The PDK used here is ASAP7 with modified .lib files: the timing, capacitance and power values were changed, while the .lef, .gds and wire RC files are unchanged. All results below are for the modified .lib, and differ from what the original PDK gives.

File: src/rtl/ulpb_rx_msg_fifo.sv
// Receive buffer behind a ulpb node RX port: completes the four-phase handshake and releases only committed messages.
// Optional build macro ULPB_RX_FIFO_DROP_CNT_EN enables the saturating dropped-message counter on DROP_CNT.
module ulpb_rx_msg_fifo #(
    parameter int unsigned ADDR_WIDTH = 8,
    parameter int unsigned DATA_WIDTH = 32,
    parameter int unsigned DEPTH      = 8,
    parameter int unsigned PTR_WIDTH  = 3
) (
    input  logic                  CLK,
    input  logic                  RESET,
    input  logic [ADDR_WIDTH-1:0] RX_ADDR,
    input  logic [DATA_WIDTH-1:0] RX_DATA,
    input  logic                  RX_PEND,
    input  logic                  RX_REQ,
    input  logic                  RX_FAIL,
    output logic                  RX_ACK,
    output logic [ADDR_WIDTH-1:0] MSG_ADDR,
    output logic [DATA_WIDTH-1:0] MSG_DATA,
    output logic                  MSG_LAST,
    output logic                  MSG_VALID,
    input  logic                  MSG_READY,
    output logic                  OVERFLOW,
    output logic [7:0]            DROP_CNT
);

    typedef logic [PTR_WIDTH:0] ptr_t;
    typedef enum logic [1:0] {IDLE, ACK, FAIL_ACK} state_t;

    localparam ptr_t PTR_ONE   = ptr_t'(1);
    localparam ptr_t DEPTH_CNT = ptr_t'(DEPTH);

    state_t state, state_nxt;
    logic [1:0] req_sync, fail_sync;
    logic req_s, fail_s;
    ptr_t rd_ptr, wr_ptr, commit_ptr;
    ptr_t wr_nxt, commit_nxt;
    ptr_t used, avail;
    logic discard, discard_nxt;
    logic we, ovf_set, pop, full;

    logic [ADDR_WIDTH-1:0] addr_mem [DEPTH];
    logic [DATA_WIDTH-1:0] data_mem [DEPTH];
    logic                  last_mem [DEPTH];

    assign req_s  = req_sync[1];
    assign fail_s = fail_sync[1];
    assign used   = wr_ptr - rd_ptr;
    assign avail  = commit_ptr - rd_ptr;
    assign full   = (used == DEPTH_CNT);

    assign MSG_VALID = (avail != '0);
    assign pop       = MSG_VALID && MSG_READY;
    assign MSG_ADDR  = MSG_VALID ? addr_mem[rd_ptr[PTR_WIDTH-1:0]] : '0;
    assign MSG_DATA  = MSG_VALID ? data_mem[rd_ptr[PTR_WIDTH-1:0]] : '0;
    assign MSG_LAST  = MSG_VALID ? last_mem[rd_ptr[PTR_WIDTH-1:0]] : 1'b0;

    // Two-flop synchronizers for the node's asynchronous request lines
    always_ff @(posedge CLK or posedge RESET) begin
        if (RESET) begin
            req_sync  <= '0;
            fail_sync <= '0;
        end else begin
            req_sync  <= {req_sync[0], RX_REQ};
            fail_sync <= {fail_sync[0], RX_FAIL};
        end
    end

    always_comb begin
        state_nxt   = state;
        wr_nxt      = wr_ptr;
        commit_nxt  = commit_ptr;
        discard_nxt = discard;
        we          = 1'b0;
        ovf_set     = 1'b0;
        case (state)
            IDLE: begin
                if (fail_s) begin
                    wr_nxt      = commit_ptr;
                    discard_nxt = 1'b0;
                    state_nxt   = FAIL_ACK;
                end else if (req_s) begin
                    if (!discard) begin
                        if (!full) begin
                            we     = 1'b1;
                            wr_nxt = wr_ptr + PTR_ONE;
                        end else begin
                            // No room: roll back the partial message and swallow its remainder
                            wr_nxt      = commit_ptr;
                            discard_nxt = 1'b1;
                            ovf_set     = 1'b1;
                        end
                    end
                    if (!RX_PEND) begin
                        commit_nxt  = wr_nxt;
                        discard_nxt = 1'b0;
                    end
                    state_nxt = ACK;
                end
            end
            ACK:      if (!req_s)  state_nxt = IDLE;
            FAIL_ACK: if (!fail_s) state_nxt = IDLE;
            default:  state_nxt = IDLE;
        endcase
    end

    always_ff @(posedge CLK or posedge RESET) begin
        if (RESET) begin
            state      <= IDLE;
            rd_ptr     <= '0;
            wr_ptr     <= '0;
            commit_ptr <= '0;
            discard    <= 1'b0;
            RX_ACK     <= 1'b0;
            OVERFLOW   <= 1'b0;
        end else begin
            state      <= state_nxt;
            wr_ptr     <= wr_nxt;
            commit_ptr <= commit_nxt;
            discard    <= discard_nxt;
            RX_ACK     <= (state_nxt != IDLE);
            if (ovf_set) OVERFLOW <= 1'b1;
            if (pop)     rd_ptr   <= rd_ptr + PTR_ONE;
        end
    end

    // Word store; contents are don't-care outside the committed window
    always_ff @(posedge CLK) begin
        if (we) begin
            addr_mem[wr_ptr[PTR_WIDTH-1:0]] <= RX_ADDR;
            data_mem[wr_ptr[PTR_WIDTH-1:0]] <= RX_DATA;
            last_mem[wr_ptr[PTR_WIDTH-1:0]] <= ~RX_PEND;
        end
    end

`ifdef ULPB_RX_FIFO_DROP_CNT_EN
    logic [7:0] drop_cnt;
    always_ff @(posedge CLK or posedge RESET) begin
        if (RESET)                             drop_cnt <= 8'h00;
        else if (ovf_set && drop_cnt != 8'hff) drop_cnt <= drop_cnt + 8'h01;
    end
    assign DROP_CNT = drop_cnt;
`else
    assign DROP_CNT = 8'h00;
`endif

endmodule

File: config.mk
export PLATFORM = asap7
export DESIGN_NAME = ulpb_rx_msg_fifo
export DESIGN_NICKNAME = d
export VERILOG_FILES = /design/src/rtl/ulpb_rx_msg_fifo.sv
export SDC_FILE = /design/constraint.sdc
export NUM_CORES = 1
export LEC_CHECK = 0
export ABC_AREA = 1
export BC_NLDM_LIB_FILES = /design/modified/asap7sc7p5t_AO_RVT_FF_nldm_211120.lib /design/modified/asap7sc7p5t_INVBUF_RVT_FF_nldm_220122.lib /design/modified/asap7sc7p5t_OA_RVT_FF_nldm_211120.lib /design/modified/asap7sc7p5t_SIMPLE_RVT_FF_nldm_211120.lib /design/modified/asap7sc7p5t_SEQ_RVT_FF_nldm_220123.lib
export BUFFER_PORTS_ARGS = -buffer_cell BUFx2_ASAP7_75t_R
export CAP_MARGIN = 10
export CORE_MARGIN = 0.5
export CORE_UTILIZATION = 50
export CORNER = BC
export CTS_BUF_LIST = BUFx16f_ASAP7_75t_R
export DETAILED_ROUTE_END_ITERATION = 8
export PLACE_DENSITY = 0.69
export SYNTH_ARGS = -nofsm -noshare
export SYNTH_HDL_FRONTEND = slang
export SYNTH_SLANG_ARGS = --single-unit
File: constraint.sdc
# times in ps, capacitances in fF
create_clock -name CLK -period 210 [get_ports CLK]
set_input_delay 0 -clock CLK [delete_from_list [all_inputs] [get_ports CLK]]
set_output_delay 0 -clock CLK [all_outputs]
set_load 10 [all_outputs]
File: asap7_excerpts/config.mk
# Some lines of asap7/config.mk
# A value set with ?= is a default, which the design's own settings replace.
export DONT_USE_CELLS          = *x1p*_ASAP7* *xp*_ASAP7*
export DONT_USE_CELLS          += SDF* ICG*
export IO_PLACER_H             ?= M4
export IO_PLACER_V             ?= M5
export PLACE_DENSITY ?= 0.60
export MIN_ROUTING_LAYER       ?= M2
export MIN_CLK_ROUTING_LAYER   ?= M4
export MAX_ROUTING_LAYER       ?= M7
File: asap7_excerpts/tech.lef
# Some lines of asap7/lef/asap7_tech_1x_201209.lef
LAYER M1
  TYPE ROUTING ;
  DIRECTION VERTICAL ;
  PITCH 0.036 ;
  WIDTH 0.018 ;
END M1
LAYER M2
  TYPE ROUTING ;
  DIRECTION HORIZONTAL ;
  WIDTH 0.018 ;
  PITCH 0.045 0.036 ;
END M2
LAYER M3
  TYPE ROUTING ;
  DIRECTION VERTICAL ;
  PITCH 0.036 ;
  WIDTH 0.018 ;
END M3
LAYER M4
  TYPE ROUTING ;
  DIRECTION HORIZONTAL ;
  PITCH 0.048 ;
  WIDTH 0.024 ;
END M4
LAYER M5
  TYPE ROUTING ;
  DIRECTION VERTICAL ;
  PITCH 0.048 ;
  WIDTH 0.024 ;
END M5
LAYER M6
  TYPE ROUTING ;
  DIRECTION HORIZONTAL ;
  PITCH 0.064 ;
  WIDTH 0.032 ;
END M6
LAYER M7
  TYPE ROUTING ;
  DIRECTION VERTICAL ;
  PITCH 0.064 ;
  WIDTH 0.032 ;
  TYPE ROUTING ;
  DIRECTION VERTICAL ;
END M7
# Some lines of asap7/lef/asap7sc7p5t_28_R_1x_220121a.lef
SITE asap7sc7p5t
  CLASS CORE ;
  SIZE 0.054 BY 0.270 ;
END asap7sc7p5t
File: asap7_excerpts/setRC.tcl
# Some lines of asap7/setRC.tcl
# Resistance in kohm and capacitance in fF, per um of wire. Final timing uses extracted values instead.
set_layer_rc -layer M2 -resistance 4.62311E-02 -capacitance 1.84542E-01
set_layer_rc -layer M3 -resistance 3.63251E-02 -capacitance 1.53955E-01
set_layer_rc -layer M4 -resistance 2.03083E-02 -capacitance 1.89434E-01
set_layer_rc -layer M5 -resistance 1.93005E-02 -capacitance 1.71593E-01
set_layer_rc -layer M6 -resistance 1.18619E-02 -capacitance 1.76146E-01
set_layer_rc -layer M7 -resistance 1.25311E-02 -capacitance 1.47030E-01
set_wire_rc -signal -resistance 3.23151E-02 -capacitance 1.73323E-01
set_wire_rc -clock -resistance 5.13971E-02 -capacitance 1.44549E-01
File: asap7_excerpts/modified/cells.lib
/* modified .lib: these are not the original PDK's values */
/* Excerpt of the modified library that the flow read. Cells: for some kinds of gate, the type with
   the most instances after synthesis (run 1). Some cells of the worst setup path after layout (run
   1) are included. Some of that path's arcs have their delay table, with only the index points near
   the path's slews and loads. Of an arc's conditions, only those that set its delay on the path are
   kept. Further tables are examples, with their first few index points only. All files have the
   units and conditions of the first. Other cells, attributes and tables are omitted. */
/* /design/modified/asap7sc7p5t_AO_RVT_FF_nldm_211120.lib (modified) */
library (asap7sc7p5t_AO_RVT_FF_nldm_211120) {
  delay_model : table_lookup;
  capacitive_load_unit (1,ff);
  leakage_power_unit : "1pW";
  time_unit : "1ps";
  voltage_unit : "1V";
  input_threshold_pct_fall : 50;
  input_threshold_pct_rise : 50;
  nom_voltage : 0.77;
  output_threshold_pct_fall : 50;
  output_threshold_pct_rise : 50;
  slew_lower_threshold_pct_fall : 10;
  slew_lower_threshold_pct_rise : 10;
  slew_upper_threshold_pct_fall : 90;
  slew_upper_threshold_pct_rise : 90;
  lu_table_template (delay_template_7x7_x1) {
    variable_1 : input_net_transition;
    variable_2 : total_output_net_capacitance;
  }
  power_lut_template (power_template_7x7_x1) {
    variable_1 : input_transition_time;
    variable_2 : total_output_net_capacitance;
  }
  cell (AO21x1_ASAP7_75t_R) {
    area : 0.08748;
    leakage_power () {
      value : 94.3174;
    }
    pin (Y) {
      direction : output;
      function : "(A1 * A2) + (B)";
      max_capacitance : 46.08;
      timing () {
        related_pin : "A1";
        timing_sense : positive_unate;
        timing_type : combinational;
        cell_rise (delay_template_7x7_x1) {
          index_1 ("5, 10, 20");
          index_2 ("0.72, 1.44");
          values ( \
            "9.35218, 11.0775", \
            "10.0181, 11.7462", \
            "11.1206, 12.8803" \
          );
        }
      }
      internal_power () {
        related_pin : "B";
        when : "(!A1 * !A2)";
        rise_power (power_template_7x7_x1) {
          index_1 ("5, 10");
          index_2 ("0.72, 1.44");
          values ( \
            "0.0734922, 0.0769496", \
            "0.0699634, 0.0728084" \
          );
        }
      }
    }
    pin (A1) {
      direction : input;
      capacitance : 0.644808;
      rise_capacitance : 0.644808;
      fall_capacitance : 0.636061;
    }
    pin (A2) {
      direction : input;
      capacitance : 0.65954;
      rise_capacitance : 0.65954;
      fall_capacitance : 0.659361;
    }
    pin (B) {
      direction : input;
      capacitance : 0.659842;
      rise_capacitance : 0.651891;
      fall_capacitance : 0.659842;
    }
  }
}
/* /design/modified/asap7sc7p5t_INVBUF_RVT_FF_nldm_220122.lib (modified) */
library (asap7sc7p5t_INVBUF_RVT_FF_nldm_211120) {
  lu_table_template (delay_template_7x7_x1) {
    variable_1 : input_net_transition;
    variable_2 : total_output_net_capacitance;
  }
  cell (BUFx2_ASAP7_75t_R) {
    area : 0.0729;
    leakage_power () {
      value : 64.3642;
    }
    pin (Y) {
      direction : output;
      function : "A";
      max_capacitance : 92.16;
    }
    pin (A) {
      direction : input;
      capacitance : 0.738614;
      rise_capacitance : 0.738614;
      fall_capacitance : 0.738184;
    }
  }
  cell (BUFx6f_ASAP7_75t_R) {
    area : 0.1458;
    pin (Y) {
      direction : output;
      function : "A";
      max_capacitance : 184.32;
      timing () {
        related_pin : "A";
        timing_sense : positive_unate;
        timing_type : combinational;
        cell_rise (delay_template_7x7_x1) {
          index_1 ("5, 10, 20, 40, 80");
          index_2 ("2.88, 5.76, 11.52, 23.04");
          values ( \
            "9.83805, 11.3329, 13.9179, 18.6657", \
            "11.2246, 12.7119, 15.2744, 20.0203", \
            "13.4556, 14.9601, 17.5337, 22.3084", \
            "16.512, 18.0587, 20.6968, 25.4698", \
            "20.4758, 22.1142, 24.8405, 29.6209" \
          );
        }
        cell_fall (delay_template_7x7_x1) {
          index_1 ("10, 20, 40");
          index_2 ("5.76, 11.52, 23.04");
          values ( \
            "13.186, 15.6156, 19.8854", \
            "15.9145, 18.2996, 22.5671", \
            "19.8792, 22.3749, 26.7344" \
          );
        }
      }
    }
    pin (A) {
      direction : input;
      capacitance : 1.70644;
      rise_capacitance : 1.70644;
      fall_capacitance : 1.70191;
    }
  }
  cell (INVx1_ASAP7_75t_R) {
    area : 0.04374;
    leakage_power () {
      value : 27.3976;
    }
    pin (Y) {
      direction : output;
      function : "!A";
      max_capacitance : 46.08;
      timing () {
        related_pin : "A";
        timing_sense : negative_unate;
        timing_type : combinational;
        cell_rise (delay_template_7x7_x1) {
          index_1 ("5, 10, 20");
          index_2 ("0.72, 1.44, 2.88");
          values ( \
            "3.60364, 4.97388, 7.65702", \
            "4.62915, 6.14069, 8.81174", \
            "6.08044, 8.08822, 11.252" \
          );
        }
      }
    }
    pin (A) {
      direction : input;
      capacitance : 0.957202;
      rise_capacitance : 0.957149;
      fall_capacitance : 0.957202;
    }
  }
}
/* /design/modified/asap7sc7p5t_OA_RVT_FF_nldm_211120.lib (modified) */
library (asap7sc7p5t_OA_RVT_FF_nldm_211120) {
  lu_table_template (delay_template_7x7_x1) {
    variable_1 : input_net_transition;
    variable_2 : total_output_net_capacitance;
  }
  cell (OA21x2_ASAP7_75t_R) {
    area : 0.10206;
    leakage_power () {
      value : 121.945;
    }
    pin (Y) {
      direction : output;
      function : "(A1 * B) + (A2 * B)";
      max_capacitance : 92.16;
      timing () {
        related_pin : "B";
        timing_sense : positive_unate;
        timing_type : combinational;
        when : "(A1 * !A2)";
        cell_rise (delay_template_7x7_x1) {
          index_1 ("20, 40, 80");
          index_2 ("1.44, 2.88");
          values ( \
            "11.9269, 13.5307", \
            "13.6792, 15.3248", \
            "16.2011, 17.8799" \
          );
        }
      }
    }
    pin (A1) {
      direction : input;
      capacitance : 0.630724;
      rise_capacitance : 0.622322;
      fall_capacitance : 0.630724;
    }
    pin (A2) {
      direction : input;
      capacitance : 0.66146;
      rise_capacitance : 0.66146;
      fall_capacitance : 0.661389;
    }
    pin (B) {
      direction : input;
      capacitance : 0.649047;
      rise_capacitance : 0.649047;
      fall_capacitance : 0.641837;
    }
  }
}
/* /design/modified/asap7sc7p5t_SIMPLE_RVT_FF_nldm_211120.lib (modified) */
library (asap7sc7p5t_SIMPLE_RVT_FF_nldm_250407) {
  lu_table_template (delay_template_7x7) {
    variable_1 : input_net_transition;
    variable_2 : total_output_net_capacitance;
  }
  power_lut_template (power_template_7x7) {
    variable_1 : input_transition_time;
    variable_2 : total_output_net_capacitance;
  }
  cell (AND4x1_ASAP7_75t_R) {
    area : 0.10206;
    cell_leakage_power : 82.1462;
    leakage_power () {
      value : 82.1462;
    }
    pin (Y) {
      direction : output;
      function : "(A * B * C * D)";
      max_capacitance : 46.08;
      timing () {
        related_pin : "A";
        timing_sense : positive_unate;
        timing_type : combinational;
        cell_rise (delay_template_7x7) {
          index_1 ("5, 10, 20");
          index_2 ("0.72, 1.44");
          values ( \
            "14.2757, 16.4397", \
            "15.1439, 17.3069", \
            "17.0873, 19.2405" \
          );
        }
      }
    }
    pin (A) {
      direction : input;
      capacitance : 0.756228;
      rise_capacitance : 0.754846;
      fall_capacitance : 0.756228;
    }
    pin (B) {
      direction : input;
      capacitance : 0.705938;
      rise_capacitance : 0.705938;
      fall_capacitance : 0.693813;
    }
    pin (C) {
      direction : input;
      capacitance : 0.703928;
      rise_capacitance : 0.703928;
      fall_capacitance : 0.690727;
    }
    pin (D) {
      direction : input;
      capacitance : 0.724564;
      rise_capacitance : 0.724564;
      fall_capacitance : 0.710525;
    }
  }
  cell (NAND2x1_ASAP7_75t_R) {
    area : 0.08748;
    cell_leakage_power : 87.6274;
    leakage_power () {
      value : 87.6274;
    }
    pin (Y) {
      direction : output;
      function : "(!A) + (!B)";
      max_capacitance : 46.08;
    }
    pin (A) {
      direction : input;
      capacitance : 1.17609;
      rise_capacitance : 1.17609;
      fall_capacitance : 1.13939;
    }
    pin (B) {
      direction : input;
      capacitance : 1.1778;
      rise_capacitance : 1.17604;
      fall_capacitance : 1.1778;
    }
  }
  cell (NAND2x2_ASAP7_75t_R) {
    area : 0.1458;
    pin (Y) {
      direction : output;
      function : "(!A) + (!B)";
      max_capacitance : 92.16;
      timing () {
        related_pin : "A";
        timing_sense : negative_unate;
        timing_type : combinational;
        cell_rise (delay_template_7x7) {
          index_1 ("5, 10, 20, 40");
          index_2 ("5.76, 11.52, 23.04");
          values ( \
            "10.6363, 16.6425, 28.5686", \
            "11.9495, 17.9742, 29.9154", \
            "14.6382, 20.6817, 32.646", \
            "19.3942, 26.1433, 38.1264" \
          );
        }
      }
    }
    pin (A) {
      direction : input;
      capacitance : 2.28801;
      rise_capacitance : 2.28801;
      fall_capacitance : 2.21945;
    }
    pin (B) {
      direction : input;
      capacitance : 2.42172;
      rise_capacitance : 2.41757;
      fall_capacitance : 2.42172;
    }
  }
  cell (NOR2x1_ASAP7_75t_R) {
    area : 0.08748;
    cell_leakage_power : 30.7348;
    leakage_power () {
      value : 30.7348;
    }
    pin (Y) {
      direction : output;
      function : "(!A * !B)";
      max_capacitance : 46.08;
      timing () {
        related_pin : "B";
        timing_sense : negative_unate;
        timing_type : combinational;
        cell_fall (delay_template_7x7) {
          index_1 ("5, 10");
          index_2 ("1.44, 2.88");
          values ( \
            "4.55279, 6.6366", \
            "5.44339, 7.54752" \
          );
        }
      }
      internal_power () {
        related_pin : "B";
        rise_power (power_template_7x7) {
          index_1 ("5, 10");
          index_2 ("0.72, 1.44, 2.88");
          values ( \
            "0.413772, 0.423334, 0.431025", \
            "0.40314, 0.41107, 0.421521" \
          );
        }
      }
    }
    pin (A) {
      direction : input;
      capacitance : 0.99139;
      rise_capacitance : 0.958003;
      fall_capacitance : 0.99139;
    }
    pin (B) {
      direction : input;
      capacitance : 1.00481;
      rise_capacitance : 1.00481;
      fall_capacitance : 1.00303;
    }
  }
  cell (OR4x2_ASAP7_75t_R) {
    area : 0.11664;
    cell_leakage_power : 71.207;
    leakage_power () {
      value : 71.207;
    }
    pin (Y) {
      direction : output;
      function : "(A) + (B) + (C) + (D)";
      max_capacitance : 92.16;
      timing () {
        related_pin : "A";
        timing_sense : positive_unate;
        timing_type : combinational;
        cell_rise (delay_template_7x7) {
          index_1 ("5, 10, 20");
          index_2 ("1.44, 2.88, 5.76");
          values ( \
            "9.30728, 11.0931, 14.3153", \
            "10.5559, 12.3412, 15.5714", \
            "12.5619, 14.3703, 17.6184" \
          );
        }
      }
    }
    pin (A) {
      direction : input;
      capacitance : 0.873747;
      rise_capacitance : 0.873747;
      fall_capacitance : 0.872221;
    }
    pin (B) {
      direction : input;
      capacitance : 0.81658;
      rise_capacitance : 0.801023;
      fall_capacitance : 0.81658;
    }
    pin (C) {
      direction : input;
      capacitance : 0.813538;
      rise_capacitance : 0.797318;
      fall_capacitance : 0.813538;
    }
    pin (D) {
      direction : input;
      capacitance : 0.837521;
      rise_capacitance : 0.819297;
      fall_capacitance : 0.837521;
    }
  }
  cell (TIEHIx1_ASAP7_75t_R) {
    area : 0.04374;
    cell_leakage_power : 0.873494;
    leakage_power () {
      value : 0.873494;
    }
    pin (H) {
      direction : output;
      function : "1";
    }
  }
  cell (XOR2x2_ASAP7_75t_R) {
    area : 0.16038;
    cell_leakage_power : 203.459;
    leakage_power () {
      value : 203.459;
    }
    pin (Y) {
      direction : output;
      function : "(A * !B) + (!A * B)";
      max_capacitance : 92.16;
      timing () {
        related_pin : "B";
        timing_sense : non_unate;
        timing_type : combinational;
        cell_rise (delay_template_7x7) {
          index_1 ("10, 20");
          index_2 ("1.44, 2.88");
          values ( \
            "26.1539, 28.8583", \
            "29.2029, 31.905" \
          );
        }
      }
    }
    pin (A) {
      direction : input;
      capacitance : 1.06553;
      rise_capacitance : 0.983029;
      fall_capacitance : 1.06553;
    }
    pin (B) {
      direction : input;
      capacitance : 1.15746;
      rise_capacitance : 1.15746;
      fall_capacitance : 1.15046;
    }
  }
}
/* /design/modified/asap7sc7p5t_SEQ_RVT_FF_nldm_220123.lib (modified) */
library (asap7sc7p5t_SEQ_RVT_FF_nldm_220123) {
  lu_table_template (delay_template_7x7) {
    variable_1 : input_net_transition;
    variable_2 : total_output_net_capacitance;
  }
  power_lut_template (passive_power_template_7x1) {
    variable_1 : input_transition_time;
  }
  cell (DFFASRHQNx1_ASAP7_75t_R) {
    area : 0.37908;
    pin (QN) {
      direction : output;
      function : "IQN";
      max_capacitance : 46.08;
      timing () {
        related_pin : "CLK";
        timing_sense : non_unate;
        timing_type : rising_edge;
        cell_fall (delay_template_7x7) {
          index_1 ("10, 20, 40");
          index_2 ("1.44, 2.88, 5.76");
          values ( \
            "32.323, 37.1868, 44.6022", \
            "34.4759, 39.3463, 46.7621", \
            "37.6689, 42.5323, 49.9541" \
          );
        }
      }
    }
    pin (CLK) {
      direction : input;
      capacitance : 0.69435;
      rise_capacitance : 0.69435;
      fall_capacitance : 0.694082;
    }
    pin (D) {
      direction : input;
      capacitance : 0.860332;
      rise_capacitance : 0.860332;
      fall_capacitance : 0.856305;
    }
    pin (RESETN) {
      direction : input;
      capacitance : 1.10801;
      rise_capacitance : 1.10801;
      fall_capacitance : 1.10442;
    }
    pin (SETN) {
      direction : input;
      capacitance : 1.60695;
      rise_capacitance : 1.60371;
      fall_capacitance : 1.60695;
    }
    ff (IQN,IQNN) {
      clear : "!SETN";
      clocked_on : "CLK";
      next_state : "!D";
      preset : "!RESETN";
    }
  }
  cell (DFFHQNx1_ASAP7_75t_R) {
    area : 0.2916;
    leakage_power () {
      value : 165.768;
    }
    pin (QN) {
      direction : output;
      function : "IQN";
      max_capacitance : 46.08;
    }
    pin (CLK) {
      direction : input;
      capacitance : 0.720374;
      rise_capacitance : 0.71408;
      fall_capacitance : 0.720374;
      internal_power () {
        when : "(!D * !QN)";
        fall_power (passive_power_template_7x1) {
          index_1 ("5, 10, 20");
          values ( \
            "0.496358, 0.492351, 0.488785" \
          );
        }
      }
    }
    pin (D) {
      direction : input;
      capacitance : 0.857463;
      rise_capacitance : 0.857463;
      fall_capacitance : 0.854573;
    }
    ff (IQN,IQNN) {
      clocked_on : "CLK";
      next_state : "!D";
    }
  }
}
(results with the modified .lib)
Word-level counts from Yosys, hierarchy flattened
Memory sizes are Yosys's and may differ from the RTL's. Index checks and enable logic that the tools add are counted. W data, S select, Z words.

Mux-type cells: 28. $add $sub $neg: 4. Eq/ne operators: 3. Bitwise gates (word level): 2. Reduce and logical (&&, ||, !) cells: 7.

Operator list (number): $mux W32 (1); $mux W1 (17); $mux W4 (4); $add A4 B1 Y4 const B (2); $mux W2 (4); $mux W8 (1); $sub A4 B4 Y4 (2); $pmux W2 S3 (1); $eq A4 B4 Y1 const B (1); $reduce_and A4 Y1 (1); $reduce_bool A2 Y1 (2); $reduce_bool A4 Y1 (1); $eq A2 B1 Y1 const B (1); $eq A2 B2 Y1 const B (1); $logic_not A2 Y1 (1); $not A1 Y1 (2); $reduce_and A2 Y1 (1); $logic_and A1 B1 Y1 (1).

RAM bits: 328. Bits of input ports: 46. Memories: 3. Output and inout bits: 52. Register bits: 21. Logic and storage cells: 56.

Memory list: data_mem (words 8, bits a word 32, read ports 1, clocked after Yosys merged registers in 0, write ports 1, RTL line 42) `logic [DATA_WIDTH-1:0] data_mem [DEPTH];`; addr_mem (words 8, bits a word 8, read ports 1, clocked after Yosys merged registers in 0, write ports 1, RTL line 41) `logic [ADDR_WIDTH-1:0] addr_mem [DEPTH];`; last_mem (words 8, bits a word 1, read ports 1, clocked after Yosys merged registers in 0, write ports 1, RTL line 43) `logic last_mem [DEPTH];`.

Depth between registers and ports, before layout
Gate-level depths: netlist (run 1).

Word-level depth: 9. Depth in mapped cells: 10. Gate-level depth less buffers: 9.

Worst setup path before layout (run 1)
No wires, ideal clock.

Path type: register to register. Start point: register wr_ptr[0]. End point: memory last_mem[6]. Data arrival time: 158.1 ps. Path slack: 40.4 ps. Cell stages (with the launch flop): 10. Period minus slack after synthesis: 169.6 ps. Path buffers: 1. Cells stage by stage: DFFASRHQNx1 INVx1 NOR2x1 OAI22x1 OAI21x1 NOR3x2 NAND2x1 BUFx6f NOR2x1 NOR2x1.

Cells in the longest elaborated chain, start to end: 9.

RTL lines: start: declaration (RTL line 35) `ptr_t rd_ptr, wr_ptr, commit_ptr;`; start signal: assignment (RTL line 117) `wr_ptr <= wr_nxt;`; $sub A4 B4 Y4 (RTL line 47) `assign used = wr_ptr - rd_ptr;`; $eq A4 B4 Y1 (RTL line 49) `assign full = (used == DEPTH_CNT);`; $mux W1 (RTL line 83) `if (!full) begin`; $mux W1 (RTL line 82) `if (!discard) begin`; $mux W1 (RTL line 81) `end else if (req_s) begin`; $mux W1 (RTL line 77) `if (fail_s) begin`; $mux W1 (RTL line 75) `case (state)`; $mux W1 (RTL line 128) `if (we) begin`; $mux W1 (not written as such) (RTL line 131) `last_mem[wr_ptr[PTR_WIDTH-1:0]] <= ~RX_PEND;`; end: declaration (RTL line 43).

Parallel ways exist; a longest one is shown, timed or not.

Worst setup path in the final report (run 1)
Start point: register rd_ptr[0]. End point: output port MSG_DATA[17].

Cells in the longest elaborated chain, start to end: 3. Elaborated cells on any way between the ends: 4. Those cells by class: add/sub (1); mux (1); reduce/logical (1); memory (1).

RTL lines: start: declaration (RTL line 35); start signal: assignment (RTL line 122) `if (pop) rd_ptr <= rd_ptr + PTR_ONE;`; $sub A4 B4 Y4 (RTL line 48) `assign avail = commit_ptr - rd_ptr;`; $reduce_bool A4 Y1 (RTL line 51) `assign MSG_VALID = (avail != '0);`; $mux W32 * (RTL line 54) `assign MSG_DATA = MSG_VALID ? data_mem[rd_ptr[PTR_WIDTH-1:0]] : '0;`; end: declaration (RTL line 18) `output logic [DATA_WIDTH-1:0] MSG_DATA,`.

Mark *: on every way between the ends. The rest lies on a longest branch, timed or not.

Use of the excerpt's cells after synthesis (run 1)
Instances and area: NOR2x1 (number 614, area 53.713 um^2); AO21x1 (number 420, area 36.742 um^2); DFFHQNx1 (number 328, area 95.645 um^2); INVx1 (number 265, area 11.591 um^2); BUFx2 (number 156, area 11.372 um^2); OA21x2 (number 46, area 4.695 um^2); DFFASRHQNx1 (number 21, area 7.961 um^2); BUFx6f (number 18, area 2.624 um^2); NAND2x1 (number 17, area 1.487 um^2); XOR2x2 (number 9, area 1.443 um^2); OR4x2 (number 1, area 0.117 um^2); AND4x1 (number 1, area 0.102 um^2); TIEHIx1 (number 1, area 0.044 um^2); types not in the excerpt (10) (number 394, area 45.417 um^2); total (number 2291, area 272.952 um^2).

Cell delays on the worst setup path of the routed design (run 1)
With extracted wires. A load is pins plus wire; the timer also models wire resistance, so a delay can differ from the table's value at that load.

Path type: register to output. Launch clock arrival: 57.9 ps.

Arc by arc: DFFASRHQNx1 (arc CLK to QN, edge in and out rise to fall, wire delay to the input 0.0 ps, input transition 16.8 ps, output load 2.04 fF, cell delay 35.7 ps); BUFx6f (arc A to Y, edge in and out fall to fall, wire delay to the input 0.2 ps, input transition 17.7 ps, output load 18.49 fF, cell delay 19.0 ps); XOR2x2 (arc B to Y, edge in and out fall to rise, wire delay to the input 2.3 ps, input transition 20.0 ps, output load 1.06 fF, cell delay 28.5 ps); NOR2x1 (arc B to Y, edge in and out rise to fall, wire delay to the input 0.1 ps, input transition 8.2 ps, output load 2.50 fF, cell delay 6.5 ps); NAND2x2 (arc A to Y, edge in and out fall to rise, wire delay to the input 0.3 ps, input transition 10.3 ps, output load 6.63 fF, cell delay 12.6 ps); BUFx6f (arc A to Y, edge in and out rise to rise, wire delay to the input 0.8 ps, input transition 20.3 ps, output load 20.68 fF, cell delay 15.1 ps); OA21x2 (arc B to Y, edge in and out rise to rise, wire delay to the input 18.0 ps, input transition 59.1 ps, output load 2.73 fF, cell delay 16.0 ps); BUFx6f (arc A to Y, edge in and out rise to rise, wire delay to the input 0.9 ps, input transition 9.1 ps, output load 10.14 fF, cell delay 14.0 ps).

Data arrival time: 228.8 ps. Required time: 210.0 ps. Path slack: -18.8 ps.

(results with the modified .lib)
==> results of run 1 <==
[kinds of logic (layout without fill, tap and decap cells)]
family	after synthesis	after routing	synth area share
AOI/OAI and AO/OA	811	811	0.300
and+or+nand+nor	642	642	0.209
buffers and inverters	478	727	0.107
DFF	349	349	0.380
xor gates and xnor gates	9	9	0.00529
other	2	29	0.000320
[what timing repair did]
| action | 4_1_cts | 5_1_grt |
|---|---|---|
| pin swaps | 17 | 30 |
| cloned | 21 | 7 |
| resized for setup | 174 | 46 |
| endpoints found under the hold margin | 360 | 0 |
| setup buffers | 7 | 8 |
| endpoints found under the setup margin | 42 | 197 |
| hold buffers | 239 | 0 |
[worst reg2reg max path, stage by stage (launching register included)]
cell and delay [ps]:
DFFASRHQNx1 38, BUFx6f 17, INVx5 8, BUFx3 14
NOR2x1 7, OAI22x1 7, OAI21x1 16, NOR3x2 20
NAND2x1 15, BUFx10 24, NOR2x1 31, NOR2x1 5
[worst paths after layout]
path	start	end	slack, ps
max	rd_ptr[0]$_DFFE_PP0P_	MSG_DATA[17]	-19
min	RX_DATA[6]	data_mem[4][6]$_DFFE_PP_	2
max reg2reg	rd_ptr[1]$_DFFE_PP0P_	data_mem[0][8]$_DFFE_PP_	-2
min reg2reg	fail_sync[0]$_DFF_PP0_	fail_sync[1]$_DFF_PP0_	21
max in group asynchronous	RESET	rd_ptr[3]$_DFFE_PP0P_	171
min in group asynchronous	RESET	fail_sync[1]$_DFF_PP0_	15
[Yosys cell counts]
| master | n |
|---|---|
| NOR2x1 | 614 |
| AO21x1 | 420 |
| AOI21x1 | 333 |
| DFFHQNx1 | 328 |
| INVx1 | 265 |
| BUFx2 | 156 |
| OA21x2 | 46 |
| BUFx3 | 35 |
| DFFASRHQNx1 | 21 |
| BUFx6f | 18 |
| NAND2x1 | 17 |
| OAI21x1 | 9 |
| XOR2x2 | 9 |
| NOR3x1 | 8 |
| BUFx4f | 3 |
| OAI22x1 | 2 |
| AND4x1 | 1 |
| AO22x1 | 1 |
| INVx3 | 1 |
| NOR3x2 | 1 |
| OR4x2 | 1 |
| TIEHIx1 | 1 |
| TIELOx1 | 1 |
[area by class of cell]
cell class | count | area [µm²]
Clock inverter | 13 | 1.09
Timing Repair Buffer | 429 | 44.8
Multi-Input combinational cell | 1462 | 141
Sequential cell | 349 | 104
Inverter | 266 | 11.8
Tie cell | 29 | 1.27
Fill cell | 2881 | 226
Clock buffer | 19 | 6.09
Tap cell | 172 | 5.02
[flip-flops by register name, indices dropped and copies added, names as in the netlist]
name / cells
OVERFLOW: 1
RX_ACK: 1
addr_mem: 64
commit_ptr: 4
data_mem: 256
discard: 1
fail_sync: 2
last_mem: 8
rd_ptr: 4
req_sync: 2
state: 2
wr_ptr: 4
[power groups by stage]
stage | Sequential (mW) | Combinational (mW) | Clock (mW)
4_1_cts | 4.09 | 8.74 | 1.82
5_1_grt | 4.15 | 9.31 | 1.88
2_1_floorplan | 4.06 | 6.78 | 0
6_report | 4.08 | 8.93 | 1.81
3_3_place_gp | 4.15 | 7.67 | 0
3_5_place_dp | 4.17 | 7.72 | 0
[metal layers]
| layer | up-vias | global-route usage |
|---|---|---|
| M7 | - | 0 |
| M6 | 0 | 0 |
| M5 | 2 | 0.0158 |
| M4 | 115 | 0.0162 |
| M3 | 1111 | 0.273 |
| M2 | 11000 | 0.305 |
| M1 | 7725 | - |
==> flow_summary.json, run 1 <==
{
  "status": "complete, but fails checks",
  "failed_checks": "negative setup slack",
  "crit_path_top_delay_cell": "DFFASRHQNx1",
  "yosys-top-cells-area": "DFFHQNx1 35%, NOR2x1 20%, AOI21x1 14%, AO21x1 13%, INVx1 4.2%",
  "h-tree-depth": 1,
  "synth_seq_cells": 349,
  "grt_max_degree": 82,
  "gp_congestion": 0.539,
  "switching_share": 0.530,
  "fin_area_um2": 315,
  "die_h_um": 24.4,
  "routed_wl_mm": 6.29,
  "yosys.area.top_type_share": 0.350,
  "wl_per_cell_um": 2.29,
  "yosysUniqueCellTypes": 23,
  "syn2layout_area_growth_pct": 15.3,
  "whs_path_depth": 7,
  "whs_ps": 1.87,
  "ant_nets": 0,
  "cts.sinks": 349,
  "dr_wl_m4_um": 593,
  "cp.required_ps": 210,
  "cpPeakStageDelay_ps": 36,
  "rsz0062_at_grt": "yes",
  "drt_pass1_iterations": 4,
  "finish.utilization": 0.582,
  "cp.depth": 7,
  "drive_above_1_share": 0.206,
  "drt-m2-wl_mm": 2.40,
  "synth_top_cell_by_area": "DFFHQNx1",
  "num_antenna_cells": 0,
  "wl_m3_mm": 3.20,
  "hp-class": "in -> reg",
  "cts_tree": "built",
  "power.share.combinational": 0.602,
  "cp-end-kind": "output port",
  "setup_ws_ps": -18.8,
  "drtIter0Drc": 283,
  "rows": 86,
  "grtUsageTotal": 0.127,
  "grt_pass1_vias": 18600,
  "period_share": 1.09,
  "switching_power_mw": 7.86,
  "grt_pass1_wl_mm": 9.66,
  "die_w_um": 24.4,
  "ios": 98,
  "path_class": "reg -> out",
  "netlist_instances": 2291,
  "overflow": 0,
  "cap_violations": 0,
  "crit_path_frequent_cell": "BUFx6f",
  "internal_power_mw": 6.97,
  "design.core.area_um2": 540,
  "fmax_ghz": 4.37,
  "dp.final_hpwl_mm": 3.43,
  "cp.arrival_ps": 229,
  "initial_core_util": 0.505,
  "portBuffers": 89,
  "critPathBufInv": 3,
  "clkPwrFrac": 0.122,
  "place_area_um2": 276,
  "worstSkewPairLatency_ps": 58,
  "seq_power_share": 0.275,
  "setup_violations": 47,
  "vias": 20000,
  "relSlewSlack": 0.618,
  "drc": 0,
  "synth_area_um2": 273,
  "cts_buffer_depth": 3,
  "crit_chain": "BUFx6f -> XOR2x2 -> NOR2x1 -> NAND2x2 -> BUFx6f -> OA21x2 -> BUFx6f",
  "fin_crit_ps": 229,
  "fin_nets": 2601,
  "ys_warn_count": 1,
  "die_area_um2": 594,
  "finalClockSkew_ps": 9.32,
  "final_common_cell": "NOR2x1",
  "post-place-cells": 2425,
  "critPathMaxFanout": 17,
  "place_ws_ps": 18.1,
  "reg2reg_depth": 11,
  "seq_area_frac_synth": 0.380,
  "final_cells": 2739,
  "setup.worst_path.start_class": "flop",
  "cts_root_buffer": "BUFx16f",
  "finalPower_mw": 14.8,
  "p_leak_nw": 161,
  "p_per_area_nw_per_um2": 47100,
  "most-common-layout-cells": "612 x NOR2x1, 420 x AO21x1, 333 x AOI21x1, 328 x DFFHQNx1, 286 x BUFx2",
  "vias_per_cell": 7.29,
  "tightest_slew_ps": 122,
  "tns_ps": -431,
  "syn_area_per_cell_um2": 0.119,
  "max-vdd-ir-drop_v": 0.0142,
  "clkSlewWorstSetupHoldPaths_ps": 21,
  "final_hold_viol_count": 0,
  "numCtsBuffers": 18,
  "drv_slew": 0,
  "critPathTopFamily": "buffers and inverters"
}
Power figures use the tool's default switching activity.
==> run 2: changes to the inputs <==
--- a/config.mk
+++ b/config.mk
@@ -7,14 +7,14 @@
 export LEC_CHECK = 0
 export ABC_AREA = 1
 export BC_NLDM_LIB_FILES = /design/modified/asap7sc7p5t_AO_RVT_FF_nldm_211120.lib /design/modified/asap7sc7p5t_INVBUF_RVT_FF_nldm_220122.lib /design/modified/asap7sc7p5t_OA_RVT_FF_nldm_211120.lib /design/modified/asap7sc7p5t_SIMPLE_RVT_FF_nldm_211120.lib /design/modified/asap7sc7p5t_SEQ_RVT_FF_nldm_220123.lib
-export BUFFER_PORTS_ARGS = -buffer_cell BUFx2_ASAP7_75t_R
 export CAP_MARGIN = 10
 export CORE_MARGIN = 0.5
 export CORE_UTILIZATION = 50
 export CORNER = BC
 export CTS_BUF_LIST = BUFx16f_ASAP7_75t_R
 export DETAILED_ROUTE_END_ITERATION = 8
-export PLACE_DENSITY = 0.69
+export DONT_BUFFER_PORTS = 1
+export PLACE_DENSITY = 0.68
 export SYNTH_ARGS = -nofsm -noshare
 export SYNTH_HDL_FRONTEND = slang
 export SYNTH_SLANG_ARGS = --single-unit
(results with the modified .lib)
==> run 2 against run 1 <==
The flow still finishes with violations (negative setup slack). Flip-flop and latch count did not move. Setup slack improved by 1.4 ps. Clock skew fell by 1.0 ps. Combinational power fell by 10%. Final area fell by 2.9%. Register-to-register slack got worse by 9 ps. Sequential share of layout area rose by 0.98 points. Die area did not move. First-iteration DRC count fell by 17%. Clock power barely moved. Final cell count fell by 1.9%. Critical endpoint is now MSG_DATA[23]. Largest power group unchanged.
==> flow_summary.json, run 2 (synthesis gave the netlist of run 1 again) <==
{
  "relSlewSlack": 0.581,
  "critPathBufInv": 2,
  "vias_per_cell": 7.31,
  "drtIter0Drc": 236,
  "grt_max_degree": 84,
  "vias": 19700,
  "most-common-layout-cells": "612 x NOR2x1, 420 x AO21x1, 333 x AOI21x1, 328 x DFFHQNx1, 274 x BUFx2",
  "gp_congestion": 0.552,
  "crit_chain": "INVx1 -> BUFx16f -> AO21x1 -> AO21x1 -> AOI21x1 -> OA21x2",
  "grtUsageTotal": 0.128,
  "p_leak_nw": 156,
  "cap_violations": 0,
  "die_w_um": 24.4,
  "rsz0062_at_grt": "yes",
  "drive_above_1_share": 0.186,
  "fin_crit_ps": 227,
  "h-tree-depth": 1,
  "cp.arrival_ps": 227,
  "clkSlewWorstSetupHoldPaths_ps": 27,
  "failed_checks": "negative setup slack",
  "cts_tree": "built",
  "finalPower_mw": 13.9,
  "cts.sinks": 349,
  "grt_pass1_vias": 18000,
  "p_per_area_nw_per_um2": 45500,
  "design.core.area_um2": 540,
  "drt-m2-wl_mm": 2.37,
  "portBuffers": 0,
  "tightest_slew_ps": 134,
  "cts_root_buffer": "BUFx16f",
  "final_hold_viol_count": 0,
  "final_cells": 2688,
  "dr_wl_m4_um": 623,
  "path_class": "reg -> out",
  "ios": 98,
  "syn2layout_area_growth_pct": 11.9,
  "ant_nets": 0,
  "initial_core_util": 0.505,
  "setup.worst_path.start_class": "flop",
  "wl_per_cell_um": 2.37,
  "top_layer_used": "M5",
  "wl_m3_mm": 3.29,
  "overflow": 0,
  "num_antenna_cells": 0,
  "finalClockSkew_ps": 8.32,
  "period_share": 1.08,
  "hp-class": "in -> reg",
  "largest_reg_flops": 256,
  "fmax_ghz": 4.40,
  "cp.required_ps": 210,
  "crit_path_frequent_cell": "AO21x1",
  "setup_ws_ps": -17.4,
  "worstSkewPairLatency_ps": 57,
  "rows": 86,
  "drv_slew": 0,
  "fin_nets": 2550,
  "setup_violations": 86,
  "critPathMaxFanout": 83,
  "die_area_um2": 594,
  "drc": 0,
  "cp-end-kind": "output port",
  "die_h_um": 24.4,
  "cts_buffer_depth": 3,
  "dp.final_hpwl_mm": 3.43,
  "drt_pass1_iterations": 4,
  "max-vdd-ir-drop_v": 0.0127,
  "cpPeakStageDelay_ps": 40,
  "post-place-cells": 2335,
  "crit_path_top_delay_cell": "DFFASRHQNx1",
  "status": "complete, but fails checks",
  "fill_cells": 2961,
  "routed_wl_mm": 6.37,
  "grt_pass1_wl_mm": 9.64,
  "final_common_cell": "NOR2x1",
  "critPathTopFamily": "compound AO/OA/AOI/OAI gates",
  "numCtsBuffers": 19
}
run 2: cell types whose count changed in the layout (fill, tap and decap cells not counted), moves of 3 or more:
cell     previous run  this run
BUFx12f            22        14
BUFx4f              7         1
BUFx3              37        43
NOR3x1              5         8
BUFx2             286       274
INVx1             264       270
BUFx6f             54        24
INVx2               8         5
run 2: final cells by class:
| cell class | count | area [µm²] | share of cell area |
|---|---|---|---|
| sequential | 349 | 104 | 0.339 |
| tap | 172 | 5.02 | 0.0164 |
| tie | 29 | 1.27 | 0.00415 |
| multi-input combinational | 1463 | 141 | 0.461 |
| inverter | 266 | 11.7 | 0.0382 |
| clock buffer | 19 | 6.09 | 0.0199 |
| timing repair buffer | 376 | 36.1 | 0.118 |
| clock inverter | 14 | 0.875 | 0.00286 |
run 2: what timing repair did:
action	CTS	global route
pin swaps	7	13
endpoints found under the hold margin	360	0
resized for setup	65	29
cloned	14	7
setup buffers	18	8
hold buffers	274	0
setup endpoints to repair	42	195
run 2: per-layer routing:
metal	vias to the layer above	GRT usage
M1	7627	-
M6	0	0
M2	10900	0.305
M4	96	0.0192
M7	-	0
M3	1078	0.278
M5	0	0.0138
run 2: through the flow:
| stage | cell area, µm² | setup TNS, ps | util | worst slack [ps] | hold slack, ps |
|---|---|---|---|---|---|
| 2_1_floorplan | 274 | 0 | - | 40.4 | -7.68 |
| 3_3_place_gp | 269 | 0 | 0.498 | 23.2 | -7.62 |
| 3_5_place_dp | 269 | 0 | 0.498 | 20.1 | -7.63 |
| 4_1_cts | 302 | -139 | 0.559 | -4.97 | 0.148 |
| 5_1_grt | 306 | -743 | 0.565 | -24.0 | 1.10 |
| 6_report | 306 | -475 | 0.565 | -17.4 | 1.27 |
run 2: path summary, 6_finish.rpt:
kind	start	endpoint	slack, ps	cells past startpoint
min in group asynchronous	RESET	state[0]$_DFF_PP0_	11	7
setup / recovery	rd_ptr[1]$_DFFE_PP0P_	MSG_DATA[23]	-17	6
hold reg to reg	req_sync[0]$_DFF_PP0_	req_sync[1]$_DFF_PP0_	24	1
max in group asynchronous	RESET	req_sync[1]$_DFF_PP0_	158	8
hold / removal	RX_DATA[18]	data_mem[6][18]$_DFFE_PP_	1	7
setup reg to reg	rd_ptr[1]$_DFFE_PP0P_	data_mem[7][14]$_DFFE_PP_	-10	11
run 2: worst register-to-register path: stages (launching register included):
cell	delay, ps
DFFASRHQNx1	41
BUFx3	17
BUFx3	12
BUFx3	11
NOR2x1	7
OAI22x1	6
OAI21x1	20
BUFx3	18
NOR3x1	10
BUFx6f	21
NOR2x1	39
AO21x1	10
run 2: power breakdown:
| group | internal [mW] | switching (mW) |
|---|---|---|
| clock network | 0.624 | 1.18 |
| logic | 2.47 | 5.55 |
| registers | 3.23 | 0.845 |
| total | 6.32 | 7.58 |
==> run 3: changes to the inputs <==
--- a/config.mk
+++ b/config.mk
@@ -14,7 +14,10 @@
 export CTS_BUF_LIST = BUFx16f_ASAP7_75t_R
 export DETAILED_ROUTE_END_ITERATION = 8
 export DONT_BUFFER_PORTS = 1
+export GPL_ROUTABILITY_DRIVEN = 0
+export HOLD_SLACK_MARGIN = 3.0
 export PLACE_DENSITY = 0.68
+export SLEW_MARGIN = 20
 export SYNTH_ARGS = -nofsm -noshare
 export SYNTH_HDL_FRONTEND = slang
 export SYNTH_SLANG_ARGS = --single-unit
(results with the modified .lib)
==> run 3 against run 2 <==
The run still ends with negative setup slack unresolved. Wire length about the same. Register-to-register slack about the same. Largest cell class unchanged. Combinational power about the same.
==> flow_summary.json, run 3 (synthesis gave the netlist of run 1 again) <==
{
  "portBuffers": 0,
  "drtIter0Drc": 229,
  "crit_chain": "BUFx3 -> BUFx3 -> BUFx3 -> NOR2x1 -> OAI22x1 -> OAI21x1 -> BUFx3 -> NOR3x1 -> BUFx6f -> NOR2x1 -> AO21x1",
  "wl_m3_mm": 3.30,
  "num_antenna_cells": 0,
  "cp.arrival_ps": 266,
  "vias": 19800,
  "tns_ps": -265,
  "cts_root_buffer": "BUFx16f",
  "wl_per_cell_um": 2.36,
  "cts.sinks": 349,
  "initial_core_util": 0.505,
  "largest_reg_flops": 256,
  "status": "complete, but fails checks",
  "cpPeakStageDelay_ps": 41,
  "whs_path_depth": 7,
  "syn2layout_area_growth_pct": 12.2,
  "drt_pass1_iterations": 4,
  "final_hold_viol_count": 0,
  "crit_path_top_delay_cell": "DFFASRHQNx1",
  "critPathMaxFanout": 40,
  "grt_pass1_vias": 18100,
  "fmax_ghz": 4.51,
  "finalClockSkew_ps": 8.43,
  "critPathBufInv": 5,
  "cts_buffer_depth": 3,
  "cap_violations": 0,
  "design.core.area_um2": 540,
  "hp-class": "in -> reg",
  "cp-end-kind": "flop",
  "power.share.combinational": 0.577,
  "max-vdd-ir-drop_v": 0.0127,
  "h-tree-depth": 1,
  "vias_per_cell": 7.31,
  "p_leak_nw": 156,
  "rsz0062_at_grt": "yes",
  "failed_checks": "negative setup slack",
  "drt-m2-wl_mm": 2.41,
  "relSlewSlack": 0.593,
  "final_cells": 2703,
  "routed_wl_mm": 6.37,
  "drv_slew": 0,
  "switching_power_mw": 7.58,
  "grt_max_degree": 84,
  "internal_power_mw": 6.32,
  "dr_wl_m4_um": 582,
  "ios": 98,
  "path_class": "reg -> reg",
  "place_ws_ps": 20.1,
  "die_area_um2": 594,
  "ant_nets": 0,
  "period_share": 1.06,
  "whs_ps": 6.12,
  "seq_power_share": 0.293,
  "p_per_area_nw_per_um2": 45400,
  "reg2reg_depth": 11,
  "setup_ws_ps": -11.7,
  "critPathTopFamily": "buffers and inverters",
  "dp.final_hpwl_mm": 3.43,
  "fin_crit_ps": 222,
  "tightest_slew_ps": 130,
  "die_h_um": 24.4,
  "grt_pass1_wl_mm": 9.65,
  "final_common_cell": "NOR2x1",
  "crit_path_frequent_cell": "BUFx3",
  "cp.required_ps": 254,
  "numCtsBuffers": 19,
  "fin_area_um2": 306,
  "fin_nets": 2565,
  "die_w_um": 24.4,
  "post-place-cells": 2335,
  "setup_violations": 51,
  "drive_above_1_share": 0.192,
  "cts_tree": "built",
  "setup.worst_path.start_class": "flop",
  "r2r_setup_slack_ps": -12,
  "overflow": 0,
  "worstSkewPairLatency_ps": 57,
  "grtUsageTotal": 0.128,
  "switching_share": 0.545,
  "most-common-layout-cells": "612 x NOR2x1, 420 x AO21x1, 333 x AOI21x1, 328 x DFFHQNx1, 290 x BUFx2",
  "drc": 0,
  "cp.depth": 11,
  "place_area_um2": 269,
  "clkPwrFrac": 0.130,
  "rows": 86,
  "clkSlewWorstSetupHoldPaths_ps": 19
}
==> run 3: cell count changes in the layout (fill, tap and decap cells not counted), sizes merged <==
| cell | before | now |
|---|---|---|
| BUF | 395 | 410 |
==> run 3: worst register-to-register path: cells and delay by family, from the launching register on <==
kind	cells	stage delay, ps
flip-flops	1	41
buffers and inverters	5	78
AO/OA/AOI/OAI	3	35
AND/OR/NAND/NOR	3	58
==> run 3: metrics by stage <==
stage                     utilization  total power, mW
final                           0.567             13.9
after global routing            0.567             14.4
after CTS                       0.561             13.8
after detailed placement        0.498             11.5
after global placement          0.498             11.4
after floorplan                     -             10.8
==> run 3: layout make-up <==
class,instances,area [µm²]
clock buffers,19,6.09
clock inverters,14,0.875
fillers,2971,234
inverters,266,11.7
multi-input cells,1463,141
flip-flops and latches,349,104
well taps,172,5.02
tie cells,29,1.27
repair buffers,391,36.9
==> run 3: what timing repair did <==
item / CTS / global route
hold endpoints to repair: 360 / 0
pin swaps: 7 / 12
setup endpoints to repair: 42 / 194
hold buffers: 290 / 0
resized for setup: 65 / 27
setup buffers: 18 / 8
gates cloned: 14 / 6
==> run 3: final timing paths <==
kind | from | end
setup / recovery | rd_ptr[1]$_DFFE_PP0P_ | data_mem[7][18]$_DFFE_PP_
min in group asynchronous | RESET | OVERFLOW$_DFFE_PP0P_
hold reg to reg | req_sync[0]$_DFF_PP0_ | req_sync[1]$_DFF_PP0_
setup reg to reg | rd_ptr[1]$_DFFE_PP0P_ | data_mem[7][18]$_DFFE_PP_
max in group asynchronous | RESET | state[0]$_DFF_PP0_
hold / removal | RX_DATA[15] | data_mem[0][15]$_DFFE_PP_
==> run 3: power groups by stage <==
stage	clock network, mW	logic (mW)	registers [mW]
4_1_cts	1.80	7.95	4.08
3_3_place_gp	0	7.29	4.13
5_1_grt	1.87	8.38	4.14
3_5_place_dp	0	7.35	4.15
2_1_floorplan	0	6.78	4.06
6_report	1.80	8.03	4.08
==> run 3: per-layer routing <==
metal,GRT usage,share of wire,vias up
M7,0,0,-
M6,0,0,0
M5,0.0138,0.013,0
M4,0.0186,0.091,98
M3,0.278,0.52,1032
M2,0.306,0.38,11000
M1,-,-,7656
